`src/rtl/arith_defs_pkg.sv`:
```
// rtl/arith_defs_pkg.sv - shared FSM encodings and sizing helpers for the serial adder
//
// Purpose : state encodings and counter-width helper used by serial_adder.
// Ports   : none (package).

package arith_defs_pkg;

   typedef enum logic [1:0] {
      ST_IDLE = 2'd0,
      ST_RUN  = 2'd1,
      ST_DONE = 2'd2
   } state_t;

   // The bit counter must be able to hold SIZE itself, not just SIZE-1.
   function automatic int cnt_width(input int size);
      return $clog2(size + 1);
   endfunction

endpackage

```
`src/rtl/full_adder_1b.sv`:
```
// rtl/full_adder_1b.sv - single-bit combinational full adder cell
//
// Purpose : one full-adder bit, reused every cycle by serial_adder.
// Ports   : x, y, ci - operand bits and carry-in
//           s        - sum bit
//           co       - carry-out (majority of the three inputs)

module full_adder_1b (
   input  logic x,
   input  logic y,
   input  logic ci,
   output logic s,
   output logic co
);

   assign s  = x ^ y ^ ci;
   assign co = (x & y) | (x & ci) | (y & ci);

endmodule

```
`src/rtl/serial_adder.sv`:
```
// rtl/serial_adder.sv - bit-serial adder, LSB first, start/done handshake
//
// Purpose : computes {cout, sum} = a + b + cin one bit per clock using one
//           full-adder cell and a carry flop. Result held until next accept.
// Macro   : SERIAL_ADDER_OVERFLOW_EN adds the ovf output (signed overflow).
// Ports   : clk, rst_n      - clock, asynchronous active-low reset
//           start          - begin an addition (accepted while ready=1)
//           a, b, cin      - operands, sampled on the accepting edge
//           ready          - high in IDLE and DONE
//           busy           - high while bits are being computed
//           done           - one-cycle pulse when sum/cout are valid
//           sum, cout      - registered result
//           ovf            - (optional) two's-complement overflow

module serial_adder
   import arith_defs_pkg::*;
#(
   parameter int SIZE = 2
) (
   input  logic            clk,
   input  logic            rst_n,
   input  logic            start,
   input  logic [SIZE-1:0] a,
   input  logic [SIZE-1:0] b,
   input  logic            cin,
   output logic            ready,
   output logic            busy,
   output logic            done,
   output logic [SIZE-1:0] sum,
   output logic            cout
`ifdef SERIAL_ADDER_OVERFLOW_EN
   ,
   output logic            ovf
`endif
);

   localparam int            CW       = cnt_width(SIZE);
   localparam logic [CW-1:0] LAST_BIT = CW'(SIZE - 1);

   state_t          r_state;
   state_t          w_next;
   logic [SIZE-1:0] r_a_sr;
   logic [SIZE-1:0] r_b_sr;
   logic [SIZE-1:0] r_sum;
   logic            r_carry;
   logic            r_cout;
   logic [CW-1:0]   r_cnt;

   logic            w_s;
   logic            w_c;
   logic            w_accept;
   logic            w_run;
   logic            w_last;
   logic [SIZE-1:0] w_sum_shift;

   full_adder_1b u_fa (
      .x  (r_a_sr[0]),
      .y  (r_b_sr[0]),
      .ci (r_carry),
      .s  (w_s),
      .co (w_c)
   );

   // New sum bits enter at the MSB end so that after SIZE shifts bit 0
   // has reached position 0.
   generate
      if (SIZE == 1) begin : g_sum_one
         assign w_sum_shift = w_s;
      end else begin : g_sum_many
         assign w_sum_shift = {w_s, r_sum[SIZE-1:1]};
      end
   endgenerate

   assign w_accept = start & ready;
   assign w_run    = (r_state == ST_RUN);
   assign w_last   = w_run && (r_cnt == LAST_BIT);

   // FSM: state register
   always_ff @(posedge clk or negedge rst_n) begin
      if (!rst_n) begin
         r_state <= ST_IDLE;
      end else begin
         r_state <= w_next;
      end
   end

   // FSM: next state
   always_comb begin
      w_next = r_state;
      case (r_state)
         ST_IDLE: if (start) w_next = ST_RUN;
         ST_RUN:  if (w_last) w_next = ST_DONE;
         ST_DONE: w_next = start ? ST_RUN : ST_IDLE;
         default: w_next = ST_IDLE;
      endcase
   end

   // FSM: outputs
   always_comb begin
      ready = 1'b0;
      busy  = 1'b0;
      done  = 1'b0;
      case (r_state)
         ST_IDLE: ready = 1'b1;
         ST_RUN:  busy  = 1'b1;
         ST_DONE: begin
            ready = 1'b1;
            done  = 1'b1;
         end
         default: ready = 1'b0;
      endcase
   end

   // Datapath: operand shift registers, carry, counter, sum
   always_ff @(posedge clk or negedge rst_n) begin
      if (!rst_n) begin
         r_a_sr  <= '0;
         r_b_sr  <= '0;
         r_sum   <= '0;
         r_carry <= 1'b0;
         r_cnt   <= '0;
      end else if (w_accept) begin
         r_a_sr  <= a;
         r_b_sr  <= b;
         r_sum   <= '0;
         r_carry <= cin;
         r_cnt   <= '0;
      end else if (w_run) begin
         r_a_sr  <= r_a_sr >> 1;
         r_b_sr  <= r_b_sr >> 1;
         r_sum   <= w_sum_shift;
         r_carry <= w_c;
         r_cnt   <= r_cnt + CW'(1);
      end
   end

   // cout only changes when the final bit is computed
   always_ff @(posedge clk or negedge rst_n) begin
      if (!rst_n) begin
         r_cout <= 1'b0;
      end else if (w_last) begin
         r_cout <= w_c;
      end
   end

`ifdef SERIAL_ADDER_OVERFLOW_EN
   logic r_ovf;

   // On the last bit r_carry is the carry into the MSB and w_c the carry out.
   always_ff @(posedge clk or negedge rst_n) begin
      if (!rst_n) begin
         r_ovf <= 1'b0;
      end else if (w_last) begin
         r_ovf <= r_carry ^ w_c;
      end
   end

   assign ovf = r_ovf;
`endif

   assign sum  = r_sum;
   assign cout = r_cout;

endmodule

```
`config.mk`:
```
export PLATFORM = ihp-sg13g2
export DESIGN_NAME = serial_adder
export DESIGN_NICKNAME = d
export VERILOG_FILES = /design/src/rtl/arith_defs_pkg.sv /design/src/rtl/full_adder_1b.sv /design/src/rtl/serial_adder.sv
export SDC_FILE = /design/constraint.sdc
export NUM_CORES = 1
export LEC_CHECK = 0
export BUFFER_PORTS_ARGS = -buffer_cell sg13g2_buf_2
export CORE_AREA = 18 18 81 84
export CTS_CLUSTER_DIAMETER = 50
export DETAILED_ROUTE_END_ITERATION = 8
export DIE_AREA = 0 0 99 102
export PLACE_DENSITY_LB_ADDON = 0.25
export SLEW_MARGIN = 0
export SYNTH_ARGS = -nofsm -noshare
export SYNTH_HDL_FRONTEND = slang
export SYNTH_SLANG_ARGS = --single-unit
```
`constraint.sdc`:
```
create_clock -name clk -period 0.8 [get_ports clk]
set_input_delay 0.04 -clock clk [delete_from_list [all_inputs] [get_ports clk]]
set_output_delay 0.04 -clock clk [all_outputs]
set_load 0.05 [all_outputs]
```
==> impl_metrics.xml, run 1 <==
<?xml version="1.0" encoding="UTF-8"?>
<metrics>
  <group name="yosys">
    <metric name="ys_seq_elements" unit="">12</metric>
    <metric name="synthDominantAreaCellType" unit="">dfrbpq_1</metric>
    <metric name="synth_sequential_area_ratio" unit="%">60.1</metric>
    <metric name="synth_fp_nets" unit="">62</metric>
    <metric name="synth_comb_area_leader" unit="">simple AND/OR/NAND/NOR gates</metric>
    <metric name="post_synth_and_or_nand_nor_area_fraction" unit="%">18.9</metric>
    <metric name="yosys.cell_types.count" unit="">19</metric>
    <metric name="synth_top_cell_area_share" unit="%">60.1</metric>
    <metric name="yosys_warnings" unit="">1</metric>
    <metric name="synth_mux_area_share" unit="%">1.86</metric>
    <metric name="netlist_top_cells_area" unit="">dfrbpq_1, o21ai_1, nand3_1</metric>
    <metric name="syn_area" unit="sq um">978</metric>
    <metric name="synth_compound_area_share" unit="%">10.6</metric>
    <metric name="fraction_of_synthesized_cell_area_in_xor_and_xnor_cells" unit="%">4.45</metric>
    <metric name="average_cell_area_after_synthesis" unit="sq um">18.1</metric>
    <metric name="postSynthCellCount" unit="">54</metric>
  </group>
  <group name="route">
    <metric name="metal2Wirelength" unit="um">808</metric>
    <metric name="post_drt_via_cell_ratio" unit="">5.56</metric>
    <metric name="routed-via-count" unit="">417</metric>
    <metric name="remaining_antenna_violation_count_after_routing" unit="">0</metric>
    <metric name="metal4_length" unit="um">14</metric>
    <metric name="detail_route.drc_violations" unit="">0</metric>
    <metric name="drt-pass1-iter-count" unit="">4</metric>
    <metric name="wirelength" unit="um">1700</metric>
    <metric name="drtIter0Drc" unit="">31</metric>
    <metric name="wire_per_inst" unit="um">22.7</metric>
    <metric name="metal3_length" unit="um">880</metric>
  </group>
  <group name="timing">
    <metric name="post-route-worst-setup-slack" unit="ps">70.0</metric>
    <metric name="fanout_violations" unit="">0</metric>
    <metric name="timing.final.max_slew_violations" unit="">0</metric>
    <metric name="setup_total_negative_slack" unit="ps">0</metric>
    <metric name="setup-violations-final" unit="">0</metric>
    <metric name="fmax" unit="MHz">1370</metric>
    <metric name="timing.final.hold_violations" unit="">0</metric>
    <metric name="worst-slew-pin-transition" unit="ps">129</metric>
    <metric name="fin_clk_skew" unit="ps">1.48</metric>
    <metric name="relSlewSlack" unit="%">94.9</metric>
    <metric name="finalWorstPathRequiredPeriod" unit="ps">730</metric>
    <metric name="period_share" unit="%">91.2</metric>
    <metric name="grt_setup_unrepaired" unit="">no</metric>
  </group>
  <group name="final_layout">
    <metric name="mostFrequentLayoutCells" unit="">buf_2, dfrbpq_1, o21ai_1</metric>
    <metric name="antennaDiodeCount" unit="">0</metric>
    <metric name="layout.cell_area.non_filler" unit="sq mm">0.00120</metric>
    <metric name="layout.cells.most_common" unit="">buf_2</metric>
    <metric name="flow.area_growth_from_synthesis" unit="%">23.0</metric>
    <metric name="fin_nets" unit="">85</metric>
    <metric name="drive_above_1_share" unit="%">34.7</metric>
  </group>
  <group name="cts">
    <metric name="path_clk_slew" unit="ps">70</metric>
    <metric name="cts-htree-levels" unit="">1</metric>
    <metric name="clock_path_buffers" unit="">2</metric>
    <metric name="worstSkewPairLatency" unit="ps">170</metric>
    <metric name="cts_num_sinks" unit="">12</metric>
    <metric name="tritoncts.num_buffers" unit="">3</metric>
    <metric name="ctsHoldBuffers" unit="">0</metric>
    <metric name="cts-root-buf" unit="">buf_2</metric>
    <metric name="cts_tree" unit="">done</metric>
  </group>
  <group name="worst_setup_path">
    <metric name="crit_buf_inv" unit="">0</metric>
    <metric name="timing.critical_path.slowest_stage_cell" unit="">dfrbpq_2</metric>
    <metric name="reg2reg_to" unit="">cout</metric>
    <metric name="crit_arrival" unit="ps">790</metric>
    <metric name="required_time_of_the_critical_path" unit="ps">860</metric>
    <metric name="cp-start-kind" unit="">flip-flop</metric>
    <metric name="end_kind" unit="">flip-flop</metric>
    <metric name="critical_path.max_fanout" unit="">6</metric>
    <metric name="timing.critical_path.max_delay_family" unit="">simple AND/OR/NAND/NOR gates</metric>
    <metric name="ff_to_ff_path_depth" unit="">3</metric>
    <metric name="critical_path_class" unit="">flip-flop to flip-flop</metric>
    <metric name="r2r-start" unit="">r_state[0]</metric>
    <metric name="worst_path_largest_cell_delay" unit="ps">230</metric>
    <metric name="flop_to_flop_setup_slack" unit="ps">70</metric>
    <metric name="path_cells" unit="">nand3b_1 &gt; nor2_2 &gt; mux2_1</metric>
  </group>
  <group name="global_routing">
    <metric name="overall_global_routing_usage" unit="%">2.64</metric>
    <metric name="grt_antenna_before_repair" unit="">0</metric>
    <metric name="grt_pass1_vias" unit="">460</metric>
    <metric name="grt_start_max_net_pins" unit="">8</metric>
    <metric name="gr-total-overflow" unit="">0</metric>
    <metric name="grt_first_pass_wirelength" unit="um">2800</metric>
  </group>
  <group name="die">
    <metric name="design.die.area" unit="sq mm">0.0101</metric>
    <metric name="floorplan.die.width" unit="um">99</metric>
    <metric name="nWellTaps" unit="">0</metric>
    <metric name="placementRows" unit="">17</metric>
    <metric name="floorplan.initialDensity" unit="%">24.4</metric>
    <metric name="fp.coreArea" unit="sq mm">0.00401</metric>
    <metric name="num_io_pins" unit="">14</metric>
    <metric name="die_y_extent" unit="um">102</metric>
  </group>
  <group name="worst_hold_path">
    <metric name="min-delay-path-class" unit="">input pin to flip-flop</metric>
    <metric name="min_to" unit="">r_a_sr[1]</metric>
    <metric name="min_delay_path_depth" unit="">3</metric>
    <metric name="min_from" unit="">a[1]</metric>
  </group>
  <group name="pwr">
    <metric name="power.total" unit="mW">2.48</metric>
    <metric name="power_density" unit="mW/mm^2">2070</metric>
    <metric name="leakage" unit="nW">181</metric>
    <metric name="irDropWorstVdd" unit="mV">13.6</metric>
  </group>
  <group name="status">
    <metric name="status" unit="">completed</metric>
  </group>
  <group name="placement">
    <metric name="final_replace_weighted_congestion" unit="">0.471</metric>
    <metric name="dp_hpwl" unit="um">1340</metric>
    <metric name="postPlaceCellArea" unit="sq mm">0.00112</metric>
    <metric name="preCtsSetupSlack" unit="ps">47.8</metric>
    <metric name="portBuffers" unit="">13</metric>
  </group>
  <group name="job">
    <metric name="timing.max_cap.violations" unit="">0</metric>
  </group>
</metrics>
-- repair_timing --
action / CTS / global route
setup buffers: 2 / 0
setup endpoints to repair: 1 / 10
resized for setup: 0 / 6
-- power breakdown --
| group | switching, mW | internal (mW) | total [mW] |
|---|---|---|---|
| logic | 0.552 | 0.435 | 0.987 |
| registers | 0.126 | 1.18 | 1.30 |
| clock network | 0.118 | 0.0751 | 0.193 |
-- area by class of cell --
cell class	count	area, sq um
fillers	275	2810
inverters	7	39.9
multi-input cells	35	356
flip-flops and latches	12	591
repair buffers	18	189
clock buffers	3	27.2
-- how the worst max path moves through the flow --
stage / start / endpoint / slack (ps) / depth (start not counted)
6_report: r_state[0] / cout / 70 / 3
2_1_floorplan: r_state[0] / r_a_sr[0] / 50 / 4
5_1_grt: r_state[1] / r_cnt[0] / 2 / 5
3_3_place_gp: r_state[0] / r_a_sr[1] / 70 / 3
3_5_place_dp: r_state[0] / cout / 50 / 3
4_1_cts: r_state[0] / r_a_sr[0] / 30 / 3
-- sequential cells by signal, indices dropped and copies added, names as in the netlist --
signal and cells:
r_b_sr 2, r_state 2, r_carry 1, sum 2, r_cnt 2, r_a_sr 2
cout 1
-- synth_stat cells (all sizes together) --
cell     n
inv      7
nand3b   1
nand2    5
a21oi    1
nor2     4
xnor2    2
nand2b   2
nand3    4
dfrbpq  12
nor2b    3
or3      1
xor2     1
mux2     1
o21ai    8
a22oi    2
-- kinds of logic after synthesis --
logic type | after synthesis
AO/OA/AOI/OAI | 11
AND/OR/NAND/NOR | 20
XOR/XNOR | 3
buffers and inverters | 7
multiplexers | 1
flip-flops | 12
-- worst register-to-register path, stage delays in order (launching register included) --
cell	delay (ps)
dfrbpq_2	230
nand3b_1	150
nor2_2	90
mux2_1	160
-- metrics by stage --
step / instances / hold slack [ps] / utilization [%]
after detailed placement: 70 / 207 / 28.0
after global routing: 75 / 12.1 / 30.0
after CTS: 75 / 22.2 / 29.0
after global placement: 70 / 202 / 28.0
final: 75 / 27.3 / 30.0
after floorplan: 54 / 136 / -
-- layer usage --
layer   global-route usage [%]  part of all wire [%]  vias to the layer above
Metal5                       0                     0                        -
Metal4                       0                  0.82                        0
Metal3                    5.17                    52                        4
Metal2                    5.36                    47                      184
Metal1                       -                     -                      229
Note: power is estimated with default switching activity, not from simulation.
==> run 2: changes to the inputs <==
--- a/config.mk
+++ b/config.mk
@@ -5,6 +5,7 @@
 export SDC_FILE = /design/constraint.sdc
 export NUM_CORES = 1
 export LEC_CHECK = 0
+export ABC_AREA = 1
 export BUFFER_PORTS_ARGS = -buffer_cell sg13g2_buf_2
 export CORE_AREA = 18 18 81 84
 export CTS_CLUSTER_DIAMETER = 50
==> run 2 against run 1 <==
  * Clock-buffer cell count increased by 1
  * Worst hold slack improved by 5.5 ps
  * Power increased by 0.92%
  * Critical path depth unchanged
  * Synthesized area increased by 3.7%
  * Register-to-register slack got worse by 40 ps
  * Cell count increased by 15%
  * Synthesized cell count increased by 17%
  * Design area increased by 2.1%
  * Clock power increased by 11%
  * Utilization increased by 0.63 points
  * Routed wire length increased by 1.1%
  * Largest cell class unchanged
==> impl_metrics.xml, run 2 <==
<?xml version="1.0" encoding="UTF-8"?>
<metrics>
  <group name="status">
    <metric name="status" unit="">completed</metric>
  </group>
  <group name="worst_setup_path">
    <metric name="flop_to_flop_setup_slack" unit="ps">30</metric>
    <metric name="crit_arrival" unit="ps">730</metric>
    <metric name="ff_to_ff_path_depth" unit="">7</metric>
    <metric name="reg2reg_to" unit="">sum[0]</metric>
    <metric name="r2r-start" unit="">r_state[0]</metric>
    <metric name="required_time_of_the_critical_path" unit="ps">760</metric>
    <metric name="end_kind" unit="">output port</metric>
    <metric name="critical_path_class" unit="">flip-flop to output port</metric>
    <metric name="cp-start-kind" unit="">flip-flop</metric>
    <metric name="critical_path.max_fanout" unit="">6</metric>
  </group>
  <group name="timing">
    <metric name="worst-slew-pin-transition" unit="ps">147</metric>
    <metric name="timing.final.hold_violations" unit="">0</metric>
    <metric name="setup_total_negative_slack" unit="ps">0</metric>
    <metric name="relSlewSlack" unit="%">94.1</metric>
    <metric name="setup-violations-final" unit="">0</metric>
    <metric name="fin_clk_skew" unit="ps">4.22</metric>
    <metric name="finalWorstPathRequiredPeriod" unit="ps">771</metric>
    <metric name="timing.final.max_slew_violations" unit="">0</metric>
    <metric name="period_share" unit="%">96.4</metric>
    <metric name="fanout_violations" unit="">0</metric>
    <metric name="fmax" unit="MHz">1300</metric>
    <metric name="timing.hold.ws" unit="ps">32.8</metric>
    <metric name="grt_setup_unrepaired" unit="">yes</metric>
  </group>
  <group name="final_layout">
    <metric name="num-fill-cells" unit="">276</metric>
    <metric name="layout.cell_area.non_filler" unit="sq mm">0.00123</metric>
    <metric name="flow.area_growth_from_synthesis" unit="%">21.1</metric>
    <metric name="mostFrequentLayoutCells" unit="">buf_2, nand2_1, dfrbpq_1</metric>
    <metric name="antennaDiodeCount" unit="">0</metric>
    <metric name="layout.cells.most_common" unit="">buf_2</metric>
    <metric name="postLayoutCoreUtil" unit="%">30.6</metric>
    <metric name="layoutNonFillerInstCount" unit="">86</metric>
    <metric name="fin_nets" unit="">95</metric>
    <metric name="drive_above_1_share" unit="%">36.0</metric>
  </group>
  <group name="route">
    <metric name="detail_route.drc_violations" unit="">0</metric>
    <metric name="routed-via-count" unit="">452</metric>
    <metric name="post_drt_via_cell_ratio" unit="">5.26</metric>
    <metric name="drtIter0Drc" unit="">26</metric>
    <metric name="remaining_antenna_violation_count_after_routing" unit="">0</metric>
    <metric name="drt-pass1-iter-count" unit="">3</metric>
    <metric name="wire_per_inst" unit="um">20.0</metric>
    <metric name="wirelength" unit="um">1720</metric>
  </group>
  <group name="cts">
    <metric name="tritoncts.num_buffers" unit="">3</metric>
    <metric name="cts-root-buf" unit="">buf_2</metric>
    <metric name="cts_tree" unit="">done</metric>
    <metric name="ctsHoldBuffers" unit="">0</metric>
    <metric name="worstSkewPairLatency" unit="ps">170</metric>
    <metric name="cts_num_sinks" unit="">12</metric>
    <metric name="clock_path_buffers" unit="">2</metric>
    <metric name="cts-htree-levels" unit="">1</metric>
    <metric name="path_clk_slew" unit="ps">70</metric>
  </group>
  <group name="yosys">
    <metric name="synthDominantAreaCellType" unit="">dfrbpq_1</metric>
    <metric name="synth_fp_nets" unit="">71</metric>
    <metric name="post-synth-top-count-cell" unit="">nand2_1</metric>
    <metric name="average_cell_area_after_synthesis" unit="sq um">16.1</metric>
    <metric name="syn_area" unit="sq mm">0.00101</metric>
    <metric name="ys_seq_elements" unit="">12</metric>
    <metric name="synth_sequential_area_ratio" unit="%">58.0</metric>
    <metric name="ys_top_cells_by_count" unit="">nand2_1, dfrbpq_1, inv_1</metric>
    <metric name="yosys_warnings" unit="">1</metric>
    <metric name="postSynthCellCount" unit="">63</metric>
    <metric name="synth-main-ff-cell" unit="">dfrbpq_1</metric>
    <metric name="netlist_top_cells_area" unit="">dfrbpq_1, nand2_1, o21ai_1</metric>
    <metric name="yosys.cell_types.count" unit="">16</metric>
    <metric name="synth_top_cell_area_share" unit="%">58.0</metric>
  </group>
  <group name="die">
    <metric name="design.die.area" unit="sq mm">0.0101</metric>
    <metric name="nWellTaps" unit="">0</metric>
    <metric name="die_y_extent" unit="um">102</metric>
    <metric name="fp.coreArea" unit="sq mm">0.00401</metric>
    <metric name="floorplan.die.width" unit="um">99</metric>
    <metric name="floorplan.initialDensity" unit="%">25.3</metric>
    <metric name="num_io_pins" unit="">14</metric>
    <metric name="placementRows" unit="">17</metric>
  </group>
  <group name="placement">
    <metric name="postPlaceCellArea" unit="sq mm">0.00116</metric>
    <metric name="portBuffers" unit="">13</metric>
    <metric name="final_replace_weighted_congestion" unit="">0.455</metric>
    <metric name="dp_cells" unit="">79</metric>
    <metric name="dp_hpwl" unit="um">1380</metric>
  </group>
  <group name="job">
    <metric name="timing.max_cap.violations" unit="">0</metric>
  </group>
  <group name="pwr">
    <metric name="power_density" unit="mW/mm^2">2040</metric>
    <metric name="leakage" unit="nW">179</metric>
    <metric name="irDropWorstVdd" unit="mV">16.3</metric>
  </group>
  <group name="global_routing">
    <metric name="grt_pass1_vias" unit="">468</metric>
    <metric name="grt_start_max_net_pins" unit="">8</metric>
    <metric name="grt_antenna_before_repair" unit="">0</metric>
    <metric name="grt_first_pass_wirelength" unit="um">2820</metric>
    <metric name="overall_global_routing_usage" unit="%">2.61</metric>
    <metric name="gr-total-overflow" unit="">0</metric>
  </group>
  <group name="worst_hold_path">
    <metric name="min-delay-path-class" unit="">input pin to flip-flop</metric>
    <metric name="min_to" unit="">r_b_sr[1]</metric>
    <metric name="min_delay_path_depth" unit="">3</metric>
    <metric name="min_from" unit="">b[1]</metric>
  </group>
</metrics>
## run 2: cell types whose count changed in the layout (fill, tap and decap cells not counted), sizes merged, moves of 2 or more
| cell | delta |
|---|---|
| inv | +5 |
| nor2b | -2 |
| xnor2 | -2 |
| buf | +2 |
| nand2 | +14 |
| nand3 | -2 |
## run 2: area by class of cell
| cell class | instances | area (sq um) | area share, % |
|---|---|---|---|
| Sequential cell | 12 | 590 | 48.0 |
| Multi-Input combinational cell | 39 | 347 | 28.2 |
| Timing Repair Buffer | 19 | 167 | 13.6 |
| Inverter | 12 | 90.7 | 7.39 |
| Clock buffer | 4 | 34.5 | 2.81 |
## run 2: stage by stage
| step | worst slack [ps] | total power, mW |
|---|---|---|
| 6_report | 28.7 | 2.51 |
| 5_1_grt | -49.3 | 2.68 |
| 4_1_cts | 9.17 | 2.49 |
| 3_5_place_dp | 41.3 | 2.28 |
| 3_3_place_gp | 47.6 | 2.28 |
| 2_1_floorplan | -142 | 2.01 |
## run 2: cells by family after synthesis
kind of cell / Yosys count / synth area share (%)
AO/OA/AOI/OAI: 11 / 10.5
AND/OR/NAND/NOR: 28 / 23.6
flip-flops: 12 / 58.0
buffers and inverters: 12 / 7.87
## run 2: worst max-delay path by stage
stage	start	endpoint	slack, ps
detailed placement	r_state[0]	r_b_sr[0]	40
CTS	r_state[0]	busy	9
global route	r_state[0]	r_carry	-50
floorplan	r_state[0]	r_cnt[1]	-140
global placement	r_state[0]	r_carry	50
finish	r_state[0]	busy	30
## run 2: timing repair
action	CTS	global route
endpoints found under the hold margin	0	0
setup buffers	0	3
gates resized for setup	0	3
setup endpoints to repair	0	9
## run 2: routing by layer
metal,global-route usage [%],wire (um),vias up
Metal4,0,10,0
Metal5,0,0,-
Metal3,4.27,824,2
Metal2,6.35,887,201
Metal1,-,-,249
## run 2: report_power, final
part,internal [mW],switching (mW)
logic,0.351,0.650
registers,1.19,0.103
clock network,0.0891,0.124
## run 2: critical path, cell delays in order (launching register included)
cell and delay (ps):
dfrbpq_2 230, inv_8 30, nor2_2 120, buf_2 180
==> run 3: changes to the inputs <==
==> constraint.sdc (replaced) <==
create_clock -name clk -period 0.8 [get_ports clk]
set_input_delay 0.04 -clock clk [delete_from_list [all_inputs] [get_ports clk]]
set_output_delay 0.04 -clock clk [all_outputs]
set_load 0.01 [all_outputs]
==> run 3 against run 2 <==
  * Clock-buffer cell count shrank 1
  * Fmax increased by 2.7%
  * Global-route usage increased by 0.073 points
  * Power shrank 2.3%
  * Combinational power barely moved
  * Via count fell by 0.88%
  * Worst setup slack better by 20 ps
  * Register-to-register slack improved by 30 ps
  * Worst hold slack improved by 3.1 ps
  * Largest cell class unchanged
  * Sequential share of layout area fell by 1.8 points
  * Clock skew is 0.94 ps lower
  * Largest power group unchanged
==> impl_metrics.xml, run 3 (synthesized netlist as in run 2, its figures left out) <==
<?xml version="1.0" encoding="UTF-8"?>
<metrics>
  <group name="final_layout">
    <metric name="antennaDiodeCount" unit="">0</metric>
    <metric name="layout.cell_area.non_filler" unit="sq mm">0.00128</metric>
    <metric name="drive_above_1_share" unit="%">39.8</metric>
    <metric name="layout.cells.most_common" unit="">buf_2</metric>
    <metric name="postLayoutCoreUtil" unit="%">31.9</metric>
    <metric name="mostFrequentLayoutCells" unit="">buf_2, nand2_1, dfrbpq_1</metric>
    <metric name="flow.area_growth_from_synthesis" unit="%">25.9</metric>
    <metric name="layoutNonFillerInstCount" unit="">88</metric>
    <metric name="fin_nets" unit="">98</metric>
  </group>
  <group name="timing">
    <metric name="grt_setup_unrepaired" unit="">yes</metric>
    <metric name="timing.hold.ws" unit="ps">35.9</metric>
    <metric name="setup-violations-final" unit="">0</metric>
    <metric name="worst-slew-pin-transition" unit="ps">111</metric>
    <metric name="timing.final.hold_violations" unit="">0</metric>
    <metric name="post-route-worst-setup-slack" unit="ps">48.7</metric>
    <metric name="relSlewSlack" unit="%">95.6</metric>
    <metric name="fin_clk_skew" unit="ps">3.28</metric>
    <metric name="timing.final.max_slew_violations" unit="">0</metric>
    <metric name="setup_total_negative_slack" unit="ps">0</metric>
    <metric name="period_share" unit="%">93.9</metric>
    <metric name="fmax" unit="MHz">1330</metric>
    <metric name="fanout_violations" unit="">0</metric>
    <metric name="finalWorstPathRequiredPeriod" unit="ps">751</metric>
  </group>
  <group name="die">
    <metric name="design.die.area" unit="sq mm">0.0101</metric>
    <metric name="fp.coreArea" unit="sq mm">0.00401</metric>
    <metric name="num_io_pins" unit="">14</metric>
    <metric name="floorplan.initialDensity" unit="%">25.3</metric>
    <metric name="die_y_extent" unit="um">102</metric>
    <metric name="nWellTaps" unit="">0</metric>
    <metric name="placementRows" unit="">17</metric>
    <metric name="floorplan.die.width" unit="um">99</metric>
  </group>
  <group name="job">
    <metric name="timing.max_cap.violations" unit="">0</metric>
  </group>
  <group name="route">
    <metric name="metal4_length" unit="um">0</metric>
    <metric name="post_drt_via_cell_ratio" unit="">5.09</metric>
    <metric name="drt-pass1-iter-count" unit="">3</metric>
    <metric name="remaining_antenna_violation_count_after_routing" unit="">0</metric>
    <metric name="detail_route.drc_violations" unit="">0</metric>
    <metric name="wire_per_inst" unit="um">21.0</metric>
    <metric name="routed-via-count" unit="">448</metric>
    <metric name="drtIter0Drc" unit="">14</metric>
    <metric name="wirelength" unit="um">1850</metric>
    <metric name="metal3_length" unit="um">919</metric>
    <metric name="metal2Wirelength" unit="um">925</metric>
  </group>
  <group name="placement">
    <metric name="postPlaceCellArea" unit="sq mm">0.00116</metric>
    <metric name="dp_hpwl" unit="um">1410</metric>
    <metric name="portBuffers" unit="">13</metric>
    <metric name="final_replace_weighted_congestion" unit="">0.471</metric>
    <metric name="preCtsSetupSlack" unit="ps">35.1</metric>
    <metric name="dp_cells" unit="">79</metric>
  </group>
  <group name="pwr">
    <metric name="power.total" unit="mW">2.45</metric>
    <metric name="power_density" unit="mW/mm^2">1920</metric>
    <metric name="leakage" unit="nW">176</metric>
    <metric name="irDropWorstVdd" unit="mV">8.10</metric>
  </group>
  <group name="cts">
    <metric name="cts_tree" unit="">done</metric>
    <metric name="cts-root-buf" unit="">buf_2</metric>
    <metric name="path_clk_slew" unit="ps">70</metric>
    <metric name="worstSkewPairLatency" unit="ps">170</metric>
    <metric name="ctsHoldBuffers" unit="">0</metric>
    <metric name="tritoncts.num_buffers" unit="">3</metric>
    <metric name="clock_path_buffers" unit="">2</metric>
    <metric name="cts-htree-levels" unit="">1</metric>
    <metric name="cts_num_sinks" unit="">12</metric>
  </group>
  <group name="global_routing">
    <metric name="grt_first_pass_wirelength" unit="um">2800</metric>
    <metric name="grt_start_max_net_pins" unit="">8</metric>
    <metric name="grt_pass1_vias" unit="">455</metric>
    <metric name="overall_global_routing_usage" unit="%">2.68</metric>
    <metric name="gr-total-overflow" unit="">0</metric>
    <metric name="grt_antenna_before_repair" unit="">0</metric>
  </group>
  <group name="worst_setup_path">
    <metric name="end_kind" unit="">output port</metric>
    <metric name="cp-start-kind" unit="">flip-flop</metric>
    <metric name="crit_arrival" unit="ps">710</metric>
    <metric name="required_time_of_the_critical_path" unit="ps">760</metric>
    <metric name="ff_to_ff_path_depth" unit="">8</metric>
    <metric name="critical_path.max_fanout" unit="">5</metric>
    <metric name="critical_path_class" unit="">flip-flop to output port</metric>
  </group>
  <group name="worst_hold_path">
    <metric name="min_delay_path_depth" unit="">3</metric>
    <metric name="min-delay-path-class" unit="">input pin to flip-flop</metric>
  </group>
  <group name="status">
    <metric name="status" unit="">completed</metric>
  </group>
</metrics>
run 3: changes by cell type in the layout (fill, tap and decap cells not counted), sizes merged:
cell  change
buf       +2
run 3: final cells by class:
cell class	instances	area [sq um]
Fill cell	274	2730
Sequential cell	12	590
Multi-Input combinational cell	39	363
Timing Repair Buffer	22	218
Inverter	12	79.8
Clock buffer	3	27.2
run 3: path summary, 6_finish.rpt:
| path | startpoint | to | slack (ps) |
|---|---|---|---|
| max | r_state[0] | busy | 50 |
| min reg2reg | sum[0] | sum[0] | 300 |
| max in group asynchronous | rst_n | sum[0] | 510 |
| min in group asynchronous | rst_n | cout | 110 |
| min | b[1] | r_b_sr[1] | 40 |
| max reg2reg | r_state[0] | r_cnt[1] | 60 |
run 3: critical path: stages (launching register included):
cell,delay [ps]
dfrbpq_2,210
inv_4,30
nor2_2,100
buf_2,130
buf_8,80
run 3: routing by layer:
layer	global-route usage (%)	vias to the layer above	share of wire [%]
Metal4	0	0	0
Metal2	5.88	192	50
Metal5	0	-	0
Metal1	-	256	-
Metal3	4.91	0	50
run 3: report_power, final:
group / switching (mW) / total [mW] / internal [mW]
clock network: 0.121 / 0.196 / 0.0753
registers: 0.0949 / 1.29 / 1.19
logic: 0.504 / 0.966 / 0.463
total: 0.719 / 2.45 / 1.73
run 3: what timing repair did:
action,CTS,global route
setup buffers,1,5
resized for setup,1,6
setup endpoints to repair,1,8
hold endpoints to repair,0,0
pin swaps,1,3
